--- src/rtl/accel_pkg.sv ---
// Shared formats for the float32 <-> Q2.22 converter.
package accel_pkg;

  localparam int unsigned FX_W      = 24;
  localparam int unsigned FX_FRAC   = 22;
  localparam int unsigned FT_W      = 32;
  localparam int unsigned FT_EXP_W  = 8;
  localparam int unsigned FT_MANT_W = 23;
  localparam int unsigned FT_BIAS   = 127;

  localparam logic [FX_W-1:0] FX_MAX = 24'h7FFFFF;
  localparam logic [FX_W-1:0] FX_MIN = 24'h800000;

  typedef logic signed [FX_W-1:0] fx_t;

  typedef struct packed {
    logic                 sign;
    logic [FT_EXP_W-1:0]  exp;
    logic [FT_MANT_W-1:0] mant;
  } ft_t;

endpackage

--- src/rtl/accel_lzc24.sv ---
// Combinational 24-bit leading-zero counter; an all-zero input reports 24.
module accel_lzc24
  import accel_pkg::*;
(
  input  logic [FX_W-1:0] d_i,
  output logic [4:0]      cnt_o,
  output logic            zero_o
);

  logic found;

  always_comb begin
    cnt_o = 5'd24;
    found = 1'b0;
    for (int unsigned i = 0; i < FX_W; i++) begin
      if (!found && d_i[FX_W-1-i]) begin
        cnt_o = 5'(i);
        found = 1'b1;
      end
    end
  end

  assign zero_o = ~|d_i;

endmodule

--- src/rtl/accel_top.sv ---
// float32 -> Q2.22 and Q2.22 -> float32 converters, registered behind clk_en.
// ACCEL_ROUND_NEAREST_EN selects round-to-nearest-even for float->fixed (default truncates).
module accel_top
  import accel_pkg::*;
(
  input  logic              clk,
  input  logic              reset,
  input  logic              clk_en,
  input  logic [FT_W-1:0]   x_ft,
  input  logic [FX_W-1:0]   x_fx,
  output logic [FX_W-1:0]   y_fx,
  output logic [FT_W-1:0]   y_ft
);

  ft_t         f_in;
  logic [23:0] sig;
  logic [7:0]  rsh;
  logic [4:0]  rsh_c;
  logic [24:0] mag;
  fx_t         y_fx_d, y_fx_q;
  ft_t         y_ft_d, y_ft_q;

  assign f_in = x_ft;
  assign sig  = {1'b1, f_in.mant};

  // Fixed magnitude = sig * 2^(exp-128); only exp < 128 reaches here unsaturated.
  // Shifts beyond 26 leave nothing at or above the half-LSB, so clamp there.
  assign rsh   = 8'd128 - f_in.exp;
  assign rsh_c = (rsh > 8'd26) ? 5'd26 : rsh[4:0];

`ifdef ACCEL_ROUND_NEAREST_EN
  logic [49:0] wide;
  logic        rnd_up;
  assign wide   = {sig, 26'b0} >> rsh_c;
  assign rnd_up = wide[25] & ((|wide[24:0]) | wide[26]);
  assign mag    = {1'b0, wide[49:26]} + {24'b0, rnd_up};
`else
  assign mag    = {1'b0, sig >> rsh_c};
`endif

  always_comb begin
    y_fx_d = '0;
    if (f_in.exp == '1)
      y_fx_d = (f_in.mant != '0) ? '0 : (f_in.sign ? FX_MIN : FX_MAX);
    else if (f_in.exp == '0)
      y_fx_d = '0;
    else if (f_in.exp[7])
      y_fx_d = f_in.sign ? FX_MIN : FX_MAX;
    else if (!f_in.sign)
      y_fx_d = (mag > 25'(FX_MAX)) ? FX_MAX : mag[23:0];
    else
      y_fx_d = (mag >= 25'(FX_MIN)) ? FX_MIN : -mag[23:0];
  end

  logic [FX_W-1:0]      fx_mag;
  logic [4:0]           lz;
  logic                 fx_zero;
  logic [FT_MANT_W-1:0] norm_mant;

  // 0x800000 negates to itself, which read unsigned is the required 2^23.
  assign fx_mag = x_fx[FX_W-1] ? -x_fx : x_fx;

  accel_lzc24 u_lzc (
    .d_i    (fx_mag),
    .cnt_o  (lz),
    .zero_o (fx_zero)
  );

  assign norm_mant = FT_MANT_W'(fx_mag << lz);

  always_comb begin
    y_ft_d = '0;
    if (!fx_zero) begin
      y_ft_d.sign = x_fx[FX_W-1];
      y_ft_d.exp  = 8'(FT_BIAS + FX_W - 1 - FX_FRAC) - {3'b0, lz};
      y_ft_d.mant = norm_mant;
    end
  end

  always_ff @(posedge clk or posedge reset) begin
    if (reset) begin
      y_fx_q <= '0;
      y_ft_q <= '0;
    end else if (clk_en) begin
      y_fx_q <= y_fx_d;
      y_ft_q <= y_ft_d;
    end
  end

  assign y_fx = y_fx_q;
  assign y_ft = y_ft_q;

endmodule

--- config.mk ---
export PLATFORM = ihp-sg13g2
export DESIGN_NAME = accel_top
export DESIGN_NICKNAME = d
export VERILOG_FILES = /design/src/rtl/accel_pkg.sv /design/src/rtl/accel_lzc24.sv /design/src/rtl/accel_top.sv
export SDC_FILE = /design/constraint.sdc
export NUM_CORES = 1
export LEC_CHECK = 0
export BUFFER_PORTS_ARGS = -buffer_cell sg13g2_buf_4
export CORE_AREA = 35 35 211 214
export DETAILED_ROUTE_END_ITERATION = 7
export DIE_AREA = 0 0 246 249
export GPL_TIMING_DRIVEN = 0
export PLACE_DENSITY = 0.67
export REMOVE_ABC_BUFFERS = 1
export SYNTH_ARGS = -nofsm -noshare
export SYNTH_HDL_FRONTEND = slang
export SYNTH_SLANG_ARGS = --single-unit
--- constraint.sdc ---
create_clock -name clk -period 3 [get_ports clk]
set_clock_uncertainty 0.2 [all_clocks]
set_input_delay 0 -clock clk [delete_from_list [all_inputs] [get_ports clk]]
set_output_delay 0 -clock clk [all_outputs]
set_load 0.02 [all_outputs]
* After elaboration in Yosys (flattened, before gate mapping) *
Cells that the tools add are included.
Widths: inputs -> output; s select.

word-level totals
  bits in registers = 56
  bits of input ports = 59
  output and inout bits = 56
  logic and storage cells = 121

cells by class
  add/subtract/negate cells = 4
  order comparisons = 3
  eq/ne operators = 1
  shift operators = 2
  multiplexer cells = 58
  reductions and logical operators = 49

operators with widths
  cell                  number
  $mux 24               9
  $mux 5                25
  $neg 24->24           2
  $mux 32               1
  $ge 24x24->1 const B  1
  $gt 24x23->1 const B  1
  $reduce_or 24->1      1
  $shl 24x5->23         1
  $shr 24x5->24         1
  $logic_and 1x1->1     23
  $logic_not 1->1       23
  $mux 1                23
  $reduce_bool 23->1    1
  $eq 8x8->1 const B    1
  $gt 8x5->1 const B    1
  $logic_not 8->1       1
  $sub 8x5->8 const A   1
  $sub 8x8->8 const A   1

* Depth between registers and ports, before layout *
Gate-level depths: netlist of run 1.

  depth after elaboration = 74
  depth in mapped cells = 20
  mapped depth without buffers = 12

* Cells and area by module *
A second synthesis of run 1 with hierarchy kept.

unflattened totals
  cells, all modules = 1194
  area total of the unflattened synthesis = 13735.0 um^2

modules (own cells, without submodules)
  module       times used  cells an instance  area each (um^2)  seq. area each (um^2)
  accel_top    1           1138               13163.5           2694.4
  accel_lzc24  1           56                 571.5             0.0

* Worst setup path before layout of run 1 *
Ideal clock, no wire load.

  path kind = input -> register
  start = input port x_ft[25]
  end = register y_fx_q[21], in the netlist y_fx[21]
  library setup time = 0.125 ns
  arrival = 2.173 ns
  data required time = 2.675 ns
  setup slack = 0.502 ns
  stages = 18
  buffers on the path = 6
  cells stage by stage = buf_8 or3_1 buf_4 or4_1 buf_4 a21oi_2 buf_8 mux2_1 a22oi_1 a21o_1 nand3_1 nor4_2 nand3_1 buf_4 or3_1 buf_4 a221oi_1 a21oi_1

between the ends
  word-level cells in the longest chain between the ends = 10
  elaborated cells on any way between the ends = 15
  classes of those cells = 2 x add/sub; 3 x order compare; 1 x eq/ne; 1 x shift; 7 x mux; 1 x reduce/logical

RTL lines
  item                                       line                              RTL
  from (decl)                                accel_top.sv:9                    input logic [FT_W-1:0] x_ft,
  $sub 8x8->8                                accel_top.sv:28                   assign rsh = 8'd128 - f_in.exp;
  $gt 8x5->1                                 accel_top.sv:29                   assign rsh_c = (rsh > 8'd26) ? 5'd26 : rsh[4:0];
  $mux 5                                     accel_top.sv:29
  $shr 24x5->24                              accel_top.sv:38                   assign mag = {1'b0, sig >> rsh_c};
  $neg 24->24, or another cell as far along  accel_top.sv:52                   y_fx_d = (mag >= 25'(FX_MIN)) ? FX_MIN : -mag[23:0];
  $mux 24 (on tied branches)                 accel_top.sv:52, accel_top.sv:50
  $mux 24                                    accel_top.sv:49                   else if (!f_in.sign)
  $mux 24                                    accel_top.sv:47                   else if (f_in.exp[7])
  $mux 24                                    accel_top.sv:45                   else if (f_in.exp == '0)
  $mux 24 (*)                                accel_top.sv:43                   if (f_in.exp == '1)
  to (signal assigned)                       accel_top.sv:85                   y_fx_q <= y_fx_d;
  to (decl)                                  accel_top.sv:20                   fx_t y_fx_d, y_fx_q;

Every way passes the cells marked *; elsewhere a longest branch is shown, timed or not.
A chain may end at the register's enable or synchronous reset.

* Worst setup path after layout of run 1 *
  start = input port x_ft[23]
  end = register y_fx_q[21], in the netlist y_fx[21]

The elaborated chain is that of the path after synthesis.

==> flow_summary.json, run 1 <==
{
  "status": "completed",
  "syn-cell-area_sq_mm": 0.0149,
  "seq_area_sq_mm": 0.00265,
  "num-nets-final": 1447,
  "layout.cells.non_filler": 1388,
  "max_cap_violations": 0,
  "dieHeight_um": 249,
  "synthesis.area_per_instance_sq_um": 12.2,
  "setup.worst_path.end_class": "flip-flop",
  "detail_route.wirelength.metal2_um": 21600,
  "max-slew-margin-rel_pct": 80.3,
  "timing.final.hold_violations": 0,
  "die_w_um": 246,
  "timing.critical_path.from": "x_ft[23]",
  "total_power_mw": 2.59,
  "worst_setup_path_endpoint": "y_fx[21]",
  "whs_ps": 20.6,
  "overflow": 0,
  "seq_area_frac_synth_pct": 17.8,
  "timing.rr.end": "y_fx[12]",
  "setup_ws_ps": 43.0,
  "clock_path_buffers": 2,
  "period_minus_slack_ps": 2960,
  "pins_over_their_fanout_limit": 0,
  "grt_start_max_net_pins": 9,
  "fin_util_pct": 55.4,
  "timing.reg2reg.worst_path_depth": 2,
  "netlist_instances": 1221,
  "worst_setup_path_start_kind": "input port",
  "worst_pin_slew_ps": 495,
  "cts_tree": "built",
  "ant_nets": 0,
  "cts_num_sinks": 54,
  "ff2ff_setup_slack_ps": 2320,
  "final_min_period_over_clock_period_pct": 98.6,
  "syn_to_final_growth_pct": 13.8,
  "multi_input_logic_area_sq_mm": 0.0103,
  "design.die.area_sq_mm": 0.0613,
  "synth_seq_cells": 54,
  "clock_tree.root_cell": "buf_8",
  "min-delay-path-class": "input port to flip-flop",
  "routedWlPerCell_um": 32.0,
  "post-place-ws_ps": -1140,
  "first_global_vias": 9463,
  "peakVddDrop_mv": 3.75,
  "critical_path_peak_fanout": 8,
  "power.leakage_nw": 926,
  "initial_utilization_pct": 48.7,
  "cts_max_level": 3,
  "route.top_layer_used": "Metal5",
  "numPortBuffers": 113,
  "holdCritStartpoint": "x_ft[30]",
  "fp.coreArea_sq_mm": 0.0305,
  "worst-endpoint-arrival_ps": 2820,
  "design_area_sq_mm": 0.0169,
  "dpl_cell_area_sq_mm": 0.0159,
  "detail_route.drc_violations": 0,
  "vias_per_cell": 7.27,
  "cellPowerDensity_mw_per_mm2": 153,
  "antennaDiodeCount": 0,
  "finalWirelength_um": 44500,
  "drt_pre_antenna_iters": 5,
  "synth.lib_cells_used.distinct": 39,
  "max_freq_mhz": 338,
  "insertion_delay_ps": 180,
  "tns_setup_ps": 0,
  "grt_pass1_wl_um": 65900,
  "placement_rows": 46,
  "number_of_tap_cells_added_at_floorplan": 0,
  "drive_gt1_share_pct": 15.0,
  "r2r_start": "y_fx[12]",
  "drt-initial-drc-count": 756,
  "ys.warnings.count": 1,
  "numPlacedInstances": 1316,
  "detailed_place_hpwl_um": 35900,
  "clk_transition_reported_paths_ps": 40,
  "route.vias.total": 10100,
  "gp_congestion": 0.547,
  "pin_count": 115,
  "final-max-slew-violation-count": 0,
  "grt.total_usage_pct": 9.09,
  "cts_buffers": 9,
  "final.fill_count": 1873,
  "timing.critical_path.required_ps": 2860,
  "routed-wl-metal4_um": 3750,
  "wl_metal3_um": 18800,
  "timing.final.setup_violations": 0,
  "setup.worst_path.class": "input port to flip-flop",
  "initial_antenna_violation_count": 0
}
layout make-up:
type                            count  share of cell area, %
Multi-Input combinational cell    948                   61.1
Timing Repair Buffer              310                   19.8
Sequential cell                    54                   15.6
Inverter                           64                   2.08
Clock buffer                        9                   1.25
Clock inverter                      2                 0.0643
Tie cell                            1                 0.0429
where the power goes:
part | switching, mW | internal [mW]
combinational | 0.585 | 0.471
clock | 0.185 | 0.223
sequential | 0.0383 | 1.09
kinds of logic (layout without fill, tap and decap cells):
logic type | count (synthesis) | count (layout) | share of synthesized area, %
other cells | 1 | 1 | 0.0488
mux | 74 | 74 | 11.5
flops | 54 | 54 | 17.8
simple gates | 498 | 498 | 30.4
xor+xnor | 35 | 35 | 3.42
compound gates | 341 | 341 | 23.7
buf+inv | 218 | 385 | 13.2
worst max-delay path: stages:
cell and delay [ps]:
buf_4 60, buf_4 90, buf_8 90, or3_2 190
buf_4 100, or4_1 220, buf_4 100, buf_4 100
a21oi_2 130, buf_8 110, mux2_1 150, a221oi_1 190
buf_2 130, nand2b_1 90, nand3_1 130, nor4_2 180
nand3_1 100, buf_4 110, or3_1 190, buf_1 90
a221oi_1 150, a21oi_1 90
worst min path at each step:
| stage | cells past startpoint | slack (ps) | to |
|---|---|---|---|
| finish | 5 | 20 | y_fx[4] |
| global route | 5 | 40 | y_fx[10] |
| CTS | 5 | 7 | y_fx[10] |
| detailed placement | 1 | 50 | y_fx[9] |
| global placement | 1 | 50 | y_fx[5] |
| floorplan | 1 | -130 | y_ft[10] |
cell usage after synthesis:
master	count	area, sq um
a21o_1	26	330
a21o_2	1	14.5
a21oi_1	100	907
a21oi_2	4	58.1
a221oi_1	41	595
a22oi_1	50	542
and2_1	25	227
and3_1	13	165
and3_2	1	12.7
and4_1	10	145
buf_1	78	566
buf_16	1	45.4
buf_2	37	336
buf_4	26	377
buf_8	12	283
dfrbpq_1	54	2650
inv_1	64	348
mux2_1	55	998
mux2_2	1	20.0
mux4_1	18	686
nand2_1	115	835
nand2b_1	26	236
nand3_1	47	426
nand3b_1	6	76.2
nand4_1	22	240
nor2_1	98	711
nor2_2	4	43.5
nor2b_1	5	45.4
nor3_1	45	408
nor3_2	6	98.0
nor4_1	24	261
nor4_2	4	87.1
o21ai_1	119	1080
or2_1	27	245
or3_1	15	191
or4_1	5	72.6
tielo	1	7.26
xnor2_1	24	348
xor2_1	11	160
layer usage:
metal / track usage [%] / vias up
Metal5: 0 / -
Metal4: 0.308 / 37
Metal3: 14.0 / 624
Metal2: 23.1 / 4709
Metal1: - / 4726
state kept, by name, indices dropped and copies added (netlist names):
name	flops
y_ft	30
y_fx	24
timing repair:
action                                  4_1_cts  5_1_grt
hold buffers                                  6        0
endpoints found under the setup margin       47       42
pin swaps                                    18       31
setup buffers                                25       32
gates resized for setup                      32       47
endpoints found under the hold margin         7        0
cells in the final DEF, fill, tap and decap left out, types with 50 or more instances in the layout:
cell type  count
buf_4        127
nor2_1        95
a21oi_1       95
dfrbpq_1      54
inv_1         64
o21ai_1      119
a22oi_1       50
nand2_1      113
buf_1        145
mux2_1        55
Power figures use the tool's default switching activity.
==> inputs of run 2 (changes only) <==
GPL_TIMING_DRIVEN = unset   (was 0)
==> run 2 against run 1 <==
Combinational power fell by 6%. Cell area fell by 3.4%. Worst setup slack improved by 190 ps. Sequential share of layout area rose by 0.55 points. Sequential power barely moved. Hold slack improved by 17 ps. Wire length fell by 5.2%. First-iteration DRC count rose by 23%. Utilization fell by 1.9 points. Via count fell by 4.9%. Critical path depth fell by 7. Register-to-register slack barely moved.
==> flow_summary.json, run 2 (synthesis gave the netlist of run 1 again) <==
{
  "first_global_vias": 9228,
  "initial_utilization_pct": 48.7,
  "grt_pass1_wl_um": 64100,
  "routedWlPerCell_um": 31.3,
  "die_w_um": 246,
  "largest_register_ff_count": 30,
  "fp.coreArea_sq_mm": 0.0305,
  "max-slew-margin-rel_pct": 85.4,
  "setup.worst_path.end_class": "flip-flop",
  "setup_repair_after_global_routing_missed_its_margin": "no",
  "vias_per_cell": 7.14,
  "detailed_place_hpwl_um": 35800,
  "timing.final.setup_violations": 0,
  "path_cells": "buf_4 > buf_1 > xnor2_1 > o21ai_1 > a21oi_2 > buf_8 > mux2_1 > a221oi_1 > nand2b_1 > nand3_1 > nor4_1 > nand3_1 > or3_1 > a221oi_1 > a21oi_1",
  "number_of_tap_cells_added_at_floorplan": 0,
  "num-nets-final": 1405,
  "grtUsagemetal3_pct": 13.6,
  "ant_nets": 0,
  "cellPowerDensity_mw_per_mm2": 155,
  "clk_transition_reported_paths_ps": 40,
  "worst_setup_path_start_kind": "input port",
  "worst-endpoint-arrival_ps": 2620,
  "critical_path_peak_fanout": 8,
  "route.vias.total": 9605,
  "cts_num_sinks": 54,
  "grt_util_metal4_pct": 0.350,
  "detail_route.drc_violations": 0,
  "cts_tree": "built",
  "power.leakage_nw": 964,
  "placement_rows": 46,
  "dieHeight_um": 249,
  "overflow": 0,
  "antennaDiodeCount": 0,
  "max_cap_violations": 0,
  "drive_gt1_share_pct": 11.4,
  "max_freq_mhz": 361,
  "final.fill_count": 1870,
  "pin_count": 115,
  "final-max-slew-violation-count": 0,
  "cts_max_level": 3,
  "clock_tree.root_cell": "buf_8",
  "gp_congestion": 0.559,
  "period_minus_slack_ps": 2770,
  "grt.metal2_usage_pct": 22.5,
  "timing.critical_path.required_ps": 2860,
  "crit_path_max_incr_delay_ps": 280,
  "status": "completed",
  "min-delay-path-class": "input port to flip-flop",
  "commonest_non_fill_non_tap_cell_in_the_layout": "buf_1",
  "worst-path-buf-inv": 3,
  "tns_setup_ps": 0,
  "peakVddDrop_mv": 2.69,
  "worst_pin_slew_ps": 365,
  "fin_util_pct": 53.5,
  "numPortBuffers": 113,
  "timing.critical_path.slowest_stage_cell": "a221oi_1",
  "grt-busiest-layer": "Metal2",
  "drt_pre_antenna_iters": 5,
  "mostFrequentLayoutCells": "139 x buf_1, 119 x o21ai_1, 115 x nand2_1",
  "finalWirelength_um": 42200,
  "pins_over_their_fanout_limit": 0,
  "initial_antenna_violation_count": 0,
  "syn_to_final_growth_pct": 9.95,
  "timing.final.hold_violations": 0,
  "grt.total_usage_pct": 8.85,
  "clock_path_buffers": 2,
  "insertion_delay_ps": 180,
  "setup.worst_path.class": "input port to flip-flop",
  "grt_start_max_net_pins": 9,
  "final_min_period_over_clock_period_pct": 92.2,
  "cts_buffers": 9,
  "design.die.area_sq_mm": 0.0613,
  "critPathTopFamily": "compound AO/OA/AOI/OAI gates",
  "drt-initial-drc-count": 929
}
==> run 2: worst reg2reg max path, stage by stage, from the launching register on <==
cell and delay [ps]:
dfrbpq_1 210, o21ai_1 70, o21ai_1 90
==> run 2: per-layer routing <==
layer   routed length (um)  part of all wire [%]
Metal2               20800                    49
Metal3               18000                    43
Metal4                3240                   7.7
Metal5                 213                  0.51
==> run 2: timing repair <==
| action | 4_1_cts | 5_1_grt |
|---|---|---|
| setup buffers | 0 | 0 |
| endpoints found under the hold margin | 10 | 0 |
| hold buffers | 5 | 0 |
| gates resized for setup | 0 | 0 |
==> run 2: area by class of cell <==
| cell class | instances | area, sq um | share of cell area (%) |
|---|---|---|---|
| timing repair buffer | 268 | 2860 | 17.5 |
| sequential | 54 | 2650 | 16.2 |
| tie | 1 | 7.26 | 0.0444 |
| clock inverter | 2 | 10.9 | 0.0666 |
| clock buffer | 9 | 212 | 1.30 |
| inverter | 64 | 348 | 2.13 |
| multi-input combinational | 948 | 10300 | 62.8 |
==> run 2: path summary, 6_finish.rpt <==
| kind | from | endpoint | slack, ps | cells after the start |
|---|---|---|---|---|
| worst max-delay path | x_ft[24] | y_fx[22] | 230 | 15 |
| min in group asynchronous | reset | y_fx[8] | 350 | 3 |
| max in group asynchronous | reset | y_ft[9] | 1680 | 5 |
| worst min-delay path | x_fx[22] | y_ft[27] | 40 | 4 |
| worst max register to register | y_fx[12] | y_fx[12] | 2310 | 2 |
| worst min register to register | y_ft[7] | y_ft[7] | 90 | 2 |
==> run 2: metrics by stage <==
step | instance area (sq um) | total power, mW | setup WS (ps) | hold slack [ps] | std cells
finish | 16400 | 2.54 | 233 | 37.1 | 1346
global placement | 16100 | 2.12 | 201 | 47.6 | 1330
global route | 16400 | 2.67 | 81.0 | 44.7 | 1346
CTS | 16400 | 2.54 | 320 | 27.7 | 1346
floorplan | 13300 | 1.68 | -29.5 | -128 | 1067
detailed placement | 16100 | 2.13 | 121 | 48.3 | 1330
==> run 2: power by group <==
group | total, mW | switching [mW] | internal, mW
clock | 0.407 | 0.184 | 0.223
combinational | 0.998 | 0.558 | 0.439
sequential | 1.13 | 0.0447 | 1.09
